## src/rtl/hft_pkg.sv

```systemverilog
// rtl/hft_pkg.sv - shared widths, arbiter state type and index helper for the feed arbiter
package hft_pkg;

    localparam int AXI_DATA_W_DEF = 64;
    localparam int AXI_KEEP_W_DEF = AXI_DATA_W_DEF / 8;

    typedef enum logic [0:0] {
        IDLE = 1'b0,
        LOCK = 1'b1
    } arb_state_e;

    // Next channel index with wrap, used to advance the round-robin pointer.
    function automatic int wrap_inc(input int v, input int n);
        return (v + 1 >= n) ? 0 : v + 1;
    endfunction

endpackage

```

## src/rtl/rr_pick.sv

```systemverilog
// rtl/rr_pick.sv - first-requester search from a start pointer with wrap; one-hot grant plus index
module rr_pick #(
    parameter int CH_N  = 2,
    parameter int RR_EN = 1,
    localparam int IDX_W = $clog2(CH_N)
) (
    input  logic [CH_N-1:0]  req,
    input  logic [IDX_W-1:0] start,
    output logic [CH_N-1:0]  gnt,
    output logic [IDX_W-1:0] idx,
    output logic             any
);

    always_comb begin : pick
        int base;
        int c;
        logic [IDX_W-1:0] cidx;
        gnt  = '0;
        idx  = '0;
        any  = 1'b0;
        c    = 0;
        cidx = '0;
        // Fixed priority is simply a search that always starts at channel 0.
        base = (RR_EN != 0) ? int'(start) : 0;
        for (int i = 0; i < CH_N; i++) begin
            c    = (base + i) % CH_N;
            cidx = IDX_W'(c);
            if (!any && req[cidx]) begin
                any       = 1'b1;
                gnt[cidx] = 1'b1;
                idx       = cidx;
            end
        end
    end

endmodule

```

## src/rtl/udp_feed_arb.sv

```systemverilog
// rtl/udp_feed_arb.sv - packet-granular N:1 AXI-stream arbiter with registered output and stall watchdog
module udp_feed_arb
    import hft_pkg::*;
#(
    parameter int AXI_DATA_W = AXI_DATA_W_DEF,
    parameter int AXI_KEEP_W = AXI_DATA_W / 8,
    parameter int CH_N       = 2,
    parameter int RR_EN      = 1,
    parameter int TIMEOUT    = 256,
    localparam int IDX_W     = $clog2(CH_N)
) (
    input  logic                       clk,
    input  logic                       nreset,
    input  logic [CH_N-1:0]            s_axis_tvalid,
    input  logic [CH_N*AXI_DATA_W-1:0] s_axis_tdata,
    input  logic [CH_N*AXI_KEEP_W-1:0] s_axis_tkeep,
    input  logic [CH_N-1:0]            s_axis_tlast,
    input  logic [CH_N-1:0]            s_axis_tuser,
    output logic [CH_N-1:0]            s_axis_tready,
    output logic                       m_axis_tvalid,
    output logic [AXI_DATA_W-1:0]      m_axis_tdata,
    output logic [AXI_KEEP_W-1:0]      m_axis_tkeep,
    output logic                       m_axis_tlast,
    output logic                       m_axis_tuser,
    input  logic                       m_axis_tready,
    output logic [IDX_W-1:0]           grant_o,
    output logic                       abort_o
);

    localparam int WD_W = (TIMEOUT > 0) ? $clog2(TIMEOUT + 1) : 1;

    arb_state_e       state, state_nxt;
    logic [IDX_W-1:0] rr_ptr, rr_ptr_nxt, grant_nxt;
    logic [CH_N-1:0]  drain, drain_nxt;
    logic [WD_W-1:0]  wdog, wdog_nxt;

    logic             slot_free;
    logic [CH_N-1:0]  elig;
    logic [CH_N-1:0]  pick_gnt;
    logic [IDX_W-1:0] pick_idx;
    logic             pick_any;
    logic [IDX_W-1:0] sel;
    logic             load;
    logic             abort_fire;
    logic             wd_expired;
    logic [CH_N-1:0]  ready;

    assign slot_free  = ~m_axis_tvalid | m_axis_tready;
    assign elig       = s_axis_tvalid & ~drain;
    assign wd_expired = (TIMEOUT > 0) && (wdog >= WD_W'(TIMEOUT - 1));

    rr_pick #(
        .CH_N  (CH_N),
        .RR_EN (RR_EN)
    ) u_pick (
        .req   (elig),
        .start (rr_ptr),
        .gnt   (pick_gnt),
        .idx   (pick_idx),
        .any   (pick_any)
    );

    always_comb begin
        state_nxt  = state;
        rr_ptr_nxt = rr_ptr;
        grant_nxt  = grant_o;
        wdog_nxt   = wdog;
        load       = 1'b0;
        abort_fire = 1'b0;
        sel        = grant_o;
        ready      = '0;
        case (state)
            IDLE: begin
                wdog_nxt = '0;
                if (slot_free && pick_any) begin
                    ready     = pick_gnt;
                    load      = 1'b1;
                    sel       = pick_idx;
                    grant_nxt = pick_idx;
                    if (s_axis_tlast[pick_idx]) begin
                        rr_ptr_nxt = IDX_W'(wrap_inc(int'(pick_idx), CH_N));
                    end else begin
                        state_nxt = LOCK;
                    end
                end
            end
            LOCK: begin
                ready[grant_o] = slot_free;
                if (s_axis_tvalid[grant_o]) begin
                    // A present beat means the source is alive even if downstream stalls it.
                    wdog_nxt = '0;
                    if (slot_free) begin
                        load = 1'b1;
                        if (s_axis_tlast[grant_o]) begin
                            state_nxt  = IDLE;
                            rr_ptr_nxt = IDX_W'(wrap_inc(int'(grant_o), CH_N));
                        end
                    end
                end else if (TIMEOUT > 0) begin
                    if (wd_expired && slot_free) begin
                        abort_fire = 1'b1;
                        state_nxt  = IDLE;
                        rr_ptr_nxt = IDX_W'(wrap_inc(int'(grant_o), CH_N));
                        wdog_nxt   = '0;
                    end else if (wdog != WD_W'(TIMEOUT)) begin
                        wdog_nxt = wdog + 1'b1;
                    end
                end
            end
            default: state_nxt = IDLE;
        endcase

        // Draining channels swallow beats until their tlast, independent of arbitration.
        drain_nxt = drain & ~(s_axis_tvalid & s_axis_tlast);
        if (abort_fire) begin
            drain_nxt[grant_o] = 1'b1;
        end
        ready = ready | drain;
    end

    assign s_axis_tready = nreset ? ready : '0;

    always_ff @(posedge clk or negedge nreset) begin
        if (!nreset) begin
            state  <= IDLE;
            rr_ptr <= '0;
            drain  <= '0;
            wdog   <= '0;
        end else begin
            state  <= state_nxt;
            rr_ptr <= rr_ptr_nxt;
            drain  <= drain_nxt;
            wdog   <= wdog_nxt;
        end
    end

    always_ff @(posedge clk or negedge nreset) begin
        if (!nreset) begin
            m_axis_tvalid <= 1'b0;
            m_axis_tdata  <= '0;
            m_axis_tkeep  <= '0;
            m_axis_tlast  <= 1'b0;
            m_axis_tuser  <= 1'b0;
            grant_o       <= '0;
            abort_o       <= 1'b0;
        end else begin
            grant_o <= grant_nxt;
            abort_o <= abort_fire;
            if (slot_free) begin
                m_axis_tvalid <= load | abort_fire;
                if (abort_fire) begin
                    m_axis_tdata <= '0;
                    m_axis_tkeep <= '0;
                    m_axis_tlast <= 1'b1;
                    m_axis_tuser <= 1'b1;
                end else if (load) begin
                    m_axis_tdata <= s_axis_tdata[int'(sel)*AXI_DATA_W +: AXI_DATA_W];
                    m_axis_tkeep <= s_axis_tkeep[int'(sel)*AXI_KEEP_W +: AXI_KEEP_W];
                    m_axis_tlast <= s_axis_tlast[sel];
                    m_axis_tuser <= s_axis_tuser[sel];
                end
            end
        end
    end

endmodule

```

## config.mk

```make
export PLATFORM = ihp-sg13g2
export DESIGN_NAME = udp_feed_arb
export DESIGN_NICKNAME = d
export VERILOG_FILES = /design/src/rtl/hft_pkg.sv /design/src/rtl/rr_pick.sv /design/src/rtl/udp_feed_arb.sv
export SDC_FILE = /design/constraint.sdc
export NUM_CORES = 1
export LEC_CHECK = 0
export ABC_AREA = 1
export ABC_CLOCK_PERIOD_IN_PS = 1600
export BUFFER_PORTS_ARGS = -buffer_cell sg13g2_buf_2
export CAP_MARGIN = 20
export CORE_UTILIZATION = 50
export CTS_CLUSTER_SIZE = 4
export DETAILED_ROUTE_END_ITERATION = 10
export PLACE_DENSITY = 0.91
export SYNTH_ARGS = -nofsm -noshare
export SYNTH_HDL_FRONTEND = slang
export SYNTH_SLANG_ARGS = --single-unit
```

## constraint.sdc

```tcl
create_clock -name clk -period 1.6 [get_ports clk]
set_clock_uncertainty 0.2 [all_clocks]
set_input_delay 0.24 -clock clk [delete_from_list [all_inputs] [get_ports clk]]
set_output_delay 0.24 -clock clk [all_outputs]
set_load 0.02 [all_outputs]
```

==> results.md, run 1 <==
- The number of nets still failing antenna checks after routing is 0.
- The library cell contributing the largest single delay on the critical path is dfrbpq_2.
- The number of top-level pins is 232.
- The arrival time of the worst setup path is 1180 ps.
- After detailed placement, the design holds a cell count of 815.
- The compound-gate portion of the synthesized area is 16.66%.
- The routed layout has 6106 vias.
- Along the worst path, the maximum fanout reaches 3.
- In this run the tightest slew margin relative to its limit is 90.43%.
- For this run, the number of Yosys warnings is 1.
- In this run switching power makes up 35.03% of total power.
- The antenna cell count is 0.
- The layout-stage area growth over the synthesis result is 60.13%.
- The overall power consumption is 11.36 mW.
- The vertical extent of the die is 168.1 um.
- The starting utilization of the core area is 52.01%.
- In the layout the commonest cells are 245 x buf_2, 147 x dlygate4sd3_1, 84 x dfrbpq_1.
- Counting the buffers created by CTS gives 17.
- Averaged over all synthesized cells, the footprint is 16.77 um^2.
- The kind of cell with the highest combined delay along the critical path is simple AND/OR/NAND/NOR gates.
- In the finished design, the share of the clock period the worst path needs comes to 101.2%.
- The die is 168.1 um wide.
- The critical path class is reg -> out.
- Of the post-synthesis cell area, the part taken by muxes is 0%.
- The core outline area is 0.01703 mm^2.
- Combinational cells account for 45.0% of the total power.
- The placer congestion estimate is 0.5954.
- In this run the number of H-tree levels came out at 4.
- The number of max-fanout violations in the final report is 1.
- The number of different library cells in the post-synthesis netlist is 23.
- After Yosys synthesis, XOR and XNOR cells account for 0.1639% of the synthesized area.
- The total count of max-transition violations in the final report is 0.
- In the routed design, unresolved DRC markers number 0.
- Across the run, the number of max-cap violations was 0.
- The post-synthesis net count is 681.
- The number of non-filler instances in the completed layout is 999.
- The via count of the first global-routing pass is 5874.
- The pre-antenna-repair detailed-routing pass consisted of 5 iterations.
- The clock slew at the register clock pins of the worst setup and hold paths is 40 ps.
- The synthesized netlist occupies a cell area of 0.008856 mm^2.
- The per-cell routed wire length is 31.97 um.
- For the worst setup path, the data required time is 1160 ps.
- Static timing analysis puts the maximum clock frequency at 617.6 MHz.
- For this design the total switching power over the nets is 3.978 mW.
- The combined buffer and inverter count along the critical path is 4.
- Setup repair after global routing could not meet its margin everywhere.
- The initial antenna violation count is 0.
- Internal power comes to 7.379 mW.
- The post-detailed-placement cell area is 0.01106 mm^2.
- By area the synthesized netlist is led by dfrbpq_1 50%, nand2_2 8.6%, o21ai_1 8.3%, a21oi_1 8.2%, nor2b_1 7.4%.
- The later-pin clock latency in the skew report is 330 ps.
- Setup violations remaining at the end of the flow were counted as 4.
- The time the worst path needs with I/O delays and setup is 1619 ps.
- The count of port buffers added during placement is 231.
- The final worst hold slack is 37.23 ps.
- The final reports fail on fanout limit, setup timing.
- The cell sitting at the root of the clock tree is a buf_4.
- The launching element type of the critical path is a flop.
- The final net count is 1148.
- The power density of the placed cells is 800.8 mW/mm^2.
- Per report_power, the sequential group accounts for 43.1% of the total.
- The class of the most critical hold timing path is in -> reg.
- The part of the power in the clock network is 11.9%.
- Clock tree synthesis found a total of 90 sinks.
- Setup total negative slack on the finished layout was measured at -35.79 ps.
- The hold violation total from the final report was 0.
- The library cell used most frequently in the layout, excluding fill and tap cells, is buf_2.
- The cell area after layout is 0.01418 mm^2.
- The static leakage power is 350.7 nW.
- The simple logic cell fraction of the synthesized area is 22.64%.
- The synthesized design spends more area on one cell type than any other, namely dfrbpq_1.
- The total global-route track usage is 14.79%.
- Traced cell by cell, the critical path runs through inv_2 > nor2_2 > nor2_2 > inv_2 > nor2_2 > nand2_2 > buf_8 > a21oi_2 > buf_8.
- The post-route netlist has 38.64% of its cells at a drive strength greater than 1.
- In the routed layout, each cell is associated on average with a via count of 6.112.
- At the pin with the least slew margin, the transition time is 239.9 ps.
- The first routing iteration left 455 violations.
- The routed design has 31.94 mm of wire.
- The library cell appearing most often on the critical path is nor2_2.
- The number of synthesized register bits is 90.
- The first global-routing pass estimated 45.76 mm of wire.
- The final worst setup slack is -19.14 ps.
- The maximum VDD drop is 0.02629 V.
- The die covers 0.02825 mm^2.
- Counting every instance in the synthesized netlist gives 528.
- The CTS tree is done.
- After synthesis, the largest area contributor takes up 49.78% of total cell area.
- The type of destination of the critical path is an output pin.
- The well tap count is 0.
- The total overflow left after global routing is 0.
- The largest family of logic cells by synthesized area is simple AND/OR/NAND/NOR gates.
- The maximum count of clock buffers along a single path is 2.
- The flow ran to the end, but the final reports show violations.
- The floorplan row count is 34.
- The register area share after synthesis is 49.78%.
- Entering global routing, the biggest net connects 17 pins.
- On the worst path, the slowest cell contributes a delay of 190 ps.
- The wire-length estimate of the detail-placed layout is 19.21 mm.
metal layers:
metal,wire (um),share of wire [%],global-route usage [%]
Metal3,11060,35,17.88
Metal2,16820,53,40.64
Metal5,5,0.016,0
Metal4,4050,13,3.909
sequential cells by signal, indices dropped and copies added (netlist names):
name / cells
m_axis_tkeep: 8
m_axis_tuser: 1
drain: 2
wdog: 9
state: 1
abort_o: 1
m_axis_tlast: 1
m_axis_tvalid: 1
grant_o: 1
rr_ptr: 1
m_axis_tdata: 64
synthesized netlist by cell type:
| library cell | count |
|---|---|
| and2_1 | 1 |
| nand2_1 | 30 |
| nor2_1 | 18 |
| buf_1 | 8 |
| buf_8 | 15 |
| nand2_2 | 70 |
| nand3_1 | 9 |
| nor3_1 | 8 |
| a21oi_2 | 1 |
| buf_4 | 1 |
| nor2b_1 | 72 |
| dfrbpq_1 | 90 |
| nor3_2 | 1 |
| nor4_1 | 1 |
| nand4_1 | 2 |
| xnor2_1 | 1 |
| a21oi_1 | 80 |
| buf_16 | 8 |
| buf_2 | 3 |
| nand2b_1 | 2 |
| o21ai_1 | 81 |
| nor2_2 | 1 |
| inv_1 | 25 |
final cells by class:
class | instances | area, um^2
Clock inverter | 6 | 32.66
Inverter | 25 | 141.5
Sequential cell | 90 | 4420
Fill cell | 523 | 2845
Timing Repair Buffer | 483 | 5643
Clock buffer | 17 | 391.9
Multi-Input combinational cell | 378 | 3553
kinds of logic (layout without fill, tap and decap cells):
| logic type | after synthesis | count (layout) |
|---|---|---|
| AO/OA/AOI/OAI | 162 | 162 |
| buffers and inverters | 60 | 531 |
| flip-flops | 90 | 90 |
| AND/OR/NAND/NOR | 215 | 215 |
| XOR/XNOR | 1 | 1 |
power groups by stage:
stage | logic (mW) | clock network [mW] | registers [mW]
finish | 5.12 | 1.35 | 4.89
global route | 5.48 | 1.45 | 4.96
CTS | 4.63 | 1.35 | 4.84
detailed placement | 4.40 | 0 | 4.86
global placement | 4.22 | 0 | 4.83
floorplan | 2.67 | 0 | 5.28
stage by stage:
| step | utilization, % | worst slack (ps) |
|---|---|---|
| final | 83.29 | -19.14 |
| after global routing | 83.29 | -114.2 |
| after CTS | 81.50 | -35.16 |
| after detailed placement | 64.96 | -91.93 |
| after global placement | 64.96 | 17.13 |
| after floorplan | - | 177.4 |
worst min-delay path: cells and delay by family:
kind,cells,cell delay (ps)
simple gates,1,80
compound gates,2,150
buf+inv,1,60
final timing paths:
check / from / to / cells after the start / slack, ps
min in group asynchronous: nreset / m_axis_tdata[13] / 2 / 90
worst max register to register: wdog[1] / m_axis_tdata[26] / 9 / -10
worst max-delay path: m_axis_tvalid / s_axis_tready[1] / 9 / -20
max in group asynchronous: nreset / wdog[3] / 3 / 730
worst min-delay path: s_axis_tdata[19] / m_axis_tdata[19] / 4 / 40
worst min register to register: wdog[0] / wdog[0] / 1 / 80
timing repair:
item                       in CTS  in global routing
hold buffers                  146                  1
pin swaps                       0                 13
setup buffers                   0                 14
hold endpoints to repair       75                  1
gates resized for setup         2                 48
setup endpoints to repair       2                 84
cloned                          0                  0
Power figures use the tool's default switching activity.
==> run 2: changes to the inputs <==
- ABC_AREA: 1 -> unset
- CORE_UTILIZATION: 50 -> 52
==> run 2 against run 1 <==
Compared with the run above:
- the run still ends with fanout limit, setup timing unresolved
- synthesized area increased by 18%
- non-clock buffer count increased by 23
- via count increased by 13%
- count of clock-buffer cells in the layout unchanged
- first-iteration DRC count increased by 53%
- cell count increased by 0.60%
- total power increased by 30%
- global-route usage decreased by 1.8 points
- setup slack got worse by 110 ps
- synthesized cell count increased by 0.38%
- critical path depth unchanged
==> results.md, run 2 <==
- The run finished, with violations left.
- The final reports fail on fanout limit, setup timing.
- The depth of the most critical reg-to-reg path was 9 (unchanged).
- The data required time of the critical path is 1540 ps (+380 ps).
- The cell area after layout is 0.01739 mm^2 (+23%).
- The sequential cell fraction of total power is 32.5% (-11 points).
- The post-synthesis net count was 683 (+0.29%).
- The hold violation total from the final report was 0 (unchanged).
- The overall power consumption is 14.71 mW (+30%).
- The class of the most critical hold timing path is in -> reg.
- The share of layout cells above drive strength 1 is 56.62% (+18 points).
- The level count of the clock H-tree is 4 (unchanged).
- The number of gates on the worst path with buffers counted is 9 (unchanged).
- The relative max-transition margin was 87.18% (-3.3 points).
- The post-detailed-placement cell area was 0.01317 mm^2 (+19%).
- The floorplan row count came to 37 (+8.8%).
- The net switching power figure is 4.988 mW (+25%).
- The share of the clock period used by the worst path after layout was 107.9% (+6.7 points).
- The total routed wirelength is 39.55 mm (+24%).
- STA classifies the critical path startpoint as a flop.
- The cell type with the highest aggregate area in the netlist is dfrbpq_1.
- The actual transition at the worst max-transition pin is 321.5 ps (+81.62 ps).
- The wire length of the first global-routing pass was 45.75 mm (about the same).
- The remaining design rule violation count is 0 (unchanged).
- The time the worst path needs with I/O delays and setup is 1726 ps (+107.3 ps).
- The final-layout fill cell count is 491 (-6.1%).
- More flip-flops sit in one register than any other, and that register is m_axis_tdata.
- The well tap count came to 0 (unchanged).
- The number of max-capacitance violations reported came to 0 (unchanged).
- The worst reg-to-reg setup slack is -130 ps (-120 ps).
- The maximum achievable frequency is 579.2 MHz (-6.2%).
- The number of clock buffers inserted by TritonCTS is 17 (unchanged).
- Among the stages of the critical path, the cell type that occurs most often is buf_16.
- The count of placed standard cells including taps was 842 (+3.3%).
- The number of top-level pins was 232 (unchanged).
- The via count normalized by instance count is 6.877 (+13%).
- The number of synthesized register bits is 90 (unchanged).
- The total of endpoints with negative setup slack in the final report is 80 (+76).
- The later-pin clock latency in the skew report came to 300 ps (-30 ps).
- The total overflow reported by the global router was 0 (unchanged).
- The total number of yosys warnings is 1 (unchanged).
- The number of max-fanout violations in the final report is 1 (unchanged).
- The number of nets still failing antenna checks after routing was 0 (unchanged).
- The maximum count of clock buffers along a single path is 2 (unchanged).
- Walking the worst path, the cells encountered are buf_1 > nand2b_2 > a221oi_1 > mux2_2 > inv_8 > buf_16 > buf_16 > nor3_2 > nor4_2.
- The starting utilization of the core area is 52.86% (+0.84 points).
- The number of flip-flops in the largest register is 64 (unchanged).
- The leading cell type in the layout, fill and taps excluded is buf_2.
- The routed via count is 6911 (+13%).
- After synthesis, the most frequently instantiated cells are 97 x nor3_1, 90 x dfrbpq_1, 86 x nor2_1.
- Ranked by total cell area, the synthesized netlist is headed by dfrbpq_1 42%, nor4_2 15%, nor3_1 8.4%, nor3_2 8.1%, buf_16 7.0%.
- The final worst setup slack is -126.4 ps (-107.3 ps).
- The iteration-0 DRC count of the detailed router is 698 (+53%).
- The floorplan die area was 0.03120 mm^2 (+10%).
- Compared with the post-synthesis result, the final layout area differs by 66.64%.
- The via count of the first global-routing pass came to 6032 (+2.7%).
- The worst setup path is captured at a flop.
- The static leakage power came to 381.6 nW (+8.8%).
- The share of power burned in combinational logic is 51.9% (+6.9 points).
- The post-DP HPWL was 21.41 mm (+11%).
- The cell depth of the worst hold path is 3 (-1).
- The setup TNS is -4347 ps (-4312 ps).
- The arrival time of the worst setup path was 1660 ps (+480 ps).
- The per-cell routed wire length came to 39.35 um (+23%).
- The sequential cell area is 0.004413 mm^2 (-0.16%).
- The register area share after synthesis is 42.26% (-7.5 points).
- The combined buffer and inverter count along the critical path is 4 (unchanged).
- The total count of max-transition violations in the final report is 0 (unchanged).
- The final worst hold slack is 1.587 ps (-35.64 ps).
- The worst-case setup slack after placement is -295.4 ps (-203.5 ps).
- The leading register cell type out of synthesis is dfrbpq_1.
- The cell count after synthesis came to 530 (+0.38%).
- The total global-route track usage was 13.01% (-1.8 points).
- In the final layout, the registers with the most flip-flops are m_axis_tdata x64, wdog x9, m_axis_tkeep x8.
- The CTS tree is done.
- The summed instance area of the synthesized netlist is 0.01043 mm^2 (+18%).
- On the critical path the largest part of the delay comes from multiplexers.
- The maximum fanout along the worst path came to 8 (+5).
- The die span in x is 176.6 um (+5.1%).
- The count of TritonRoute iterations in the first routing pass is 4 (-1).
- The library cell contributing the largest single delay on the critical path is mux2_2.
- The part of the power in the clock network is 15.6% (+3.7 points).
- The area share of the largest cell type after synthesis is 42.26% (-7.5 points).
- The multi-input logic area is 0.005336 mm^2 (+50%).
- The count of port buffers added during placement is 231 (unchanged).
- The clock slew at the register clock pins of the worst setup and hold paths is 30 ps (about the same).
- In the layout the commonest cells are 252 x buf_2, 136 x nor3_2, 105 x dlygate4sd3_1.
- The fraction of power spent switching nets was 33.91% (-1.1 points).
- The final standard cell utilization of the core is 88.09% (+4.8 points).
- The final net count was 1154 (+0.52%).
- The most common cell in the synthesized netlist is nor3_1.
- The delay of the slowest cell on the worst path is 340 ps (+150 ps).
- The number of different library cells in the post-synthesis netlist is 33 (+43%).
- The post-synthesis average cell area is 19.68 um^2 (+17%).
- The antenna cell count was 0 (unchanged).
- In this run the clock root is driven by a buf_8.
- The core outline area came to 0.01974 mm^2 (+16%).
- The power density of the placed cells is 846.0 mW/mm^2 (+5.6%).
- The number of non-filler instances in the completed layout is 1005 (+0.60%).
- Setup repair after global routing could not meet its margin everywhere.
- The maximum VDD drop is 0.006835 V (-74%).
- The placer congestion estimate is 0.5810 (-2.4%).
- The maximum number of pins on one net before global-route repair came to 17 (unchanged).
- The vertical extent of the die is 176.6 um (+5.1%).
- The setup path with the least slack is of type reg -> reg.
- The initial antenna violation count is 0 (unchanged).
- The clock net sink count is 90 (unchanged).
- The cell-internal power came to 9.720 mW (+32%).
## run 2: changes by cell type after synthesis, sizes merged, moves of 19 or more
cell,before,now
buf,35,54
nor2,19,86
nor3,9,149
nand2,100,12
a21oi,81,8
o21ai,81,9
nor4,1,74
nor2b,72,6
## run 2: worst paths after layout
kind	from	to
min reg2reg	m_axis_tdata[24]	m_axis_tdata[24]
min	s_axis_tdata[85]	m_axis_tdata[21]
max in group asynchronous	nreset	m_axis_tdata[31]
max reg2reg	drain[0]	m_axis_tdata[40]
min in group asynchronous	nreset	m_axis_tdata[62]
max	drain[0]	m_axis_tdata[40]
## run 2: routing by layer
metal | share of wire, % | up-vias | routed length [um] | GRT usage [%]
Metal5 | 0.010 | - | 4 | 0
Metal4 | 13 | 2 | 5024 | 1.090
Metal1 | - | 2932 | - | -
Metal3 | 33 | 572 | 13180 | 16.94
Metal2 | 54 | 3405 | 21340 | 36.41
## run 2: power groups by stage
stage / Combinational, mW / Sequential, mW / Clock, mW
after detailed placement: 5.53 / 4.70 / 0
after global placement: 5.35 / 4.68 / 0
after floorplan: 3.32 / 5.14 / 0
final: 7.63 / 4.79 / 2.29
after global routing: 7.95 / 4.84 / 2.38
after CTS: 5.71 / 4.70 / 2.25
## run 2: cells by family after synthesis
| family | synth area share [%] |
|---|---|
| mux | 0.7130 |
| buf+inv | 13.13 |
| flops | 42.26 |
| xor+xnor | 1.113 |
| compound gates | 2.469 |
| simple gates | 40.31 |
## run 2: layout make-up
type | count | share of cell area, %
sequential | 90 | 25.38
timing repair buffer | 506 | 39.03
multi-input combinational | 376 | 30.69
clock inverter | 6 | 0.1879
inverter | 10 | 0.3966
clock buffer | 17 | 4.310
## run 2: tightest hold or removal path: stages
cell and delay (ps):
buf_2 60, nor3_2 100, nor4_2 60
## run 2: repair_timing
action                     in CTS  in global routing
hold buffers                   51                 54
hold endpoints to repair       50                 47
resized for setup              13                155
pin swaps                       6                104
setup buffers                  20                 19
setup endpoints to repair      26                 76
==> run 3: changes to the inputs <==
- ABC_AREA: unset -> 1
- CAP_MARGIN: 20 -> unset
- CORE_UTILIZATION: 52 -> 50
- SETUP_SLACK_MARGIN: unset -> 0.05
==> run 3 against run 2 <==
Compared with the run above:
- the run still ends with fanout limit, setup timing unresolved
- clock power is 41% lower
- hold slack better by 21 ps
- routed wire length is 14% lower
- setup slack better by 41 ps
- flip-flop and latch count stayed put
- via count is 6.5% lower
- total power is 19% lower
- non-clock buffer count is 15 lower
- first-iteration DRC count is 12% lower
- critical path type is now reg -> out
- largest power group unchanged
==> results.md, run 3 (synthesized netlist as in run 1, its figures left out) <==
- The run finished, with violations left.
- The checks that failed: fanout limit, setup timing.
- The maximum VDD drop is 0.01099 V (+61%).
- The clock net sink count was 90 (unchanged).
- The total global-route track usage is 14.83% (+1.8 points).
- The worst setup path endpoint is s_axis_tready[0].
- The number of clock buffers inserted by TritonCTS was 17 (unchanged).
- The final worst setup slack came to -85.66 ps (+40.74 ps).
- The later-pin clock latency in the skew report is 330 ps (+30 ps).
- The via count of the first global-routing pass is 5972 (-0.99%).
- The floorplan row count came to 34 (-8.1%).
- The core outline area is 0.01703 mm^2 (-14%).
- Leaving out fill and tap cells, the most frequent cell in the layout is buf_2.
- The delay of the slowest cell on the worst path is 200 ps (-140 ps).
- The total routed wirelength is 34.10 mm (-14%).
- The number of flip-flops in the largest register came to 64 (unchanged).
- The power density of the placed cells was 814.6 mW/mm^2 (-3.7%).
- The static leakage power was 342.1 nW (-10%).
- The count of TritonRoute iterations in the first routing pass came to 4 (unchanged).
- The relative max-transition margin is 90.63% (+3.5 points).
- The CTS tree is done.
- STA classifies the critical path startpoint as a flop.
- The count of port buffers added during placement was 231 (unchanged).
- The via count normalized by instance count is 6.417 (-6.7%).
- The maximum count of clock buffers along a single path is 2 (unchanged).
- The cell family with the largest share of critical-path delay is simple AND/OR/NAND/NOR gates.
- The class of the most critical hold timing path is in -> reg.
- The register with the most flip-flops in the final layout is m_axis_tdata.
- The floorplan die area was 0.02825 mm^2 (-9.5%).
- The die span in x is 168.1 um (-4.8%).
- The worst reg-to-reg setup slack is -10 ps (+120 ps).
- The maximum number of pins on one net before global-route repair is 17 (unchanged).
- The count of placed standard cells including taps is 815 (-3.2%).
- The number of gates on the worst path with buffers counted is 7 (-2).
- The share of layout cells above drive strength 1 is 43.00% (-14 points).
- The number of max-fanout violations in the final report is 1 (unchanged).
- The maximum achievable frequency was 593.2 MHz (+2.4%).
- The share of the clock period used by the worst path after layout was 105.4% (-2.5 points).
- The number of nets still failing antenna checks after routing is 0 (unchanged).
- The root cell of the clock tree is buf_4.
- The critical path is of the reg -> out type.
- The time the worst path needs with I/O delays and setup is 1686 ps (-40.74 ps).
- The level count of the clock H-tree is 4 (unchanged).
- The antenna cell count was 0 (unchanged).
- The cell depth of the worst hold path came to 4 (+1).
- The number of max-capacitance violations reported is 0 (unchanged).
- The starting utilization of the core area was 52.01% (-0.84 points).
- The initial antenna violation count is 0 (unchanged).
- The total overflow reported by the global router was 0 (unchanged).
- The combined buffer and inverter count along the critical path came to 3 (-1).
- The depth of the most critical reg-to-reg path is 13 (+4).
- The worst reg2reg path endpoint is m_axis_tdata[50].
- For this design, the slowest cell found on the critical path is dfrbpq_2.
- The well tap count is 0 (unchanged).
- The actual transition at the worst max-transition pin came to 234.9 ps (-86.60 ps).
- The wire length of the first global-routing pass came to 46.00 mm (+0.55%).
- The total of endpoints with negative setup slack in the final report came to 3 (-96%).
- The per-cell routed wire length is 33.86 um (-14%).
- The number of non-filler instances in the completed layout was 1007 (+0.20%).
- The clock slew at the register clock pins of the worst setup and hold paths was 40 ps (about the same).
- The worst register-to-register path begins at m_axis_tvalid.
- The largest registers in the layout are m_axis_tdata x64, wdog x9, m_axis_tkeep x8.
- The placer congestion estimate is 0.5954 (+2.5%).
- The total count of max-transition violations in the final report is 0 (unchanged).
- STA classifies the critical path endpoint as an output pin.
- The number of top-level pins is 232 (unchanged).
- The final worst hold slack is 22.79 ps (+21.20 ps).
- The critical path startpoint is drain[0].
- The routed via count is 6462 (-6.5%).
- The iteration-0 DRC count of the detailed router is 615 (-12%).
- The maximum fanout along the worst path is 4 (-4).
- Setup repair after global routing could not meet its margin everywhere.
- The final net count is 1156 (+0.17%).
- The data required time of the critical path was 1160 ps (-380 ps).
- The post-DP HPWL is 19.21 mm (-10%).
- The arrival time of the worst setup path is 1250 ps (-410 ps).
- The hold violation total from the final report is 0 (unchanged).
- The remaining design rule violation count was 0 (unchanged).
- From synthesis to final layout, the design area changed by 64.82%.
- Traced cell by cell, the critical path runs through nor2_2 > a21oi_2 > buf_2 > inv_2 > nand3_1 > a21oi_2 > buf_8.
- The library cell appearing most often on the critical path is a21oi_2.
- In the layout the commonest cells are 259 x buf_2, 147 x dlygate4sd3_1, 84 x dfrbpq_1.
- The vertical extent of the die is 168.1 um (-4.8%).
==> run 3: layer usage <==
| metal | track usage, % | routed length (um) | up-vias |
|---|---|---|---|
| Metal4 | 3.844 | 4877 | 8 |
| Metal2 | 40.67 | 17560 | 3096 |
| Metal1 | - | - | 2776 |
| Metal3 | 18.05 | 11640 | 582 |
| Metal5 | 0 | 20 | - |
==> run 3: cell type report <==
class	instances	area (um^2)
Clock buffer	17	391.9
Clock inverter	6	32.66
Fill cell	470	2429
Inverter	25	141.5
Multi-Input combinational cell	378	3671
Sequential cell	90	4420
Timing Repair Buffer	491	5940
==> run 3: metrics by stage <==
| step | total power [mW] | utilization (%) | area, um^2 | setup WS, ps | TNS, ps |
|---|---|---|---|---|---|
| after global routing | 12.37 | 85.73 | 14600 | -136.8 | -520.6 |
| after CTS | 10.85 | 81.92 | 13950 | 40.45 | 0 |
| after floorplan | 7.955 | - | 8856 | 177.4 | 0 |
| final | 11.89 | 85.73 | 14600 | -85.66 | -137.6 |
| after detailed placement | 9.260 | 64.96 | 11060 | -91.93 | -1269 |
| after global placement | 9.046 | 64.96 | 11060 | 17.13 | 0 |
==> run 3: how the worst min path moves through the flow <==
| stage | startpoint | endpoint |
|---|---|---|
| finish | s_axis_tdata[18] | m_axis_tdata[18] |
| global route | s_axis_tdata[18] | m_axis_tdata[18] |
| CTS | s_axis_tlast[1] | drain[1] |
| detailed placement | m_axis_tkeep[1] | m_axis_tkeep[1] |
| global placement | m_axis_tdata[41] | m_axis_tdata[41] |
| floorplan | wdog[0] | wdog[0] |
==> run 3: worst min-delay path, stage by stage <==
cell	delay (ps)
buf_2	60
nor2b_1	80
a21oi_1	70
o21ai_1	70
==> run 3: report_power, final <==
| group | internal [mW] | switching [mW] |
|---|---|---|
| logic | 2.50 | 3.14 |
| registers | 4.43 | 0.467 |
| clock network | 0.765 | 0.592 |
| total | 7.70 | 4.19 |
==> run 3: timing repair <==
item,CTS,global route
pin swaps,4,24
hold buffers,145,2
setup buffers,6,17
resized for setup,16,93
hold endpoints to repair,75,2
endpoints found under the setup margin,29,87
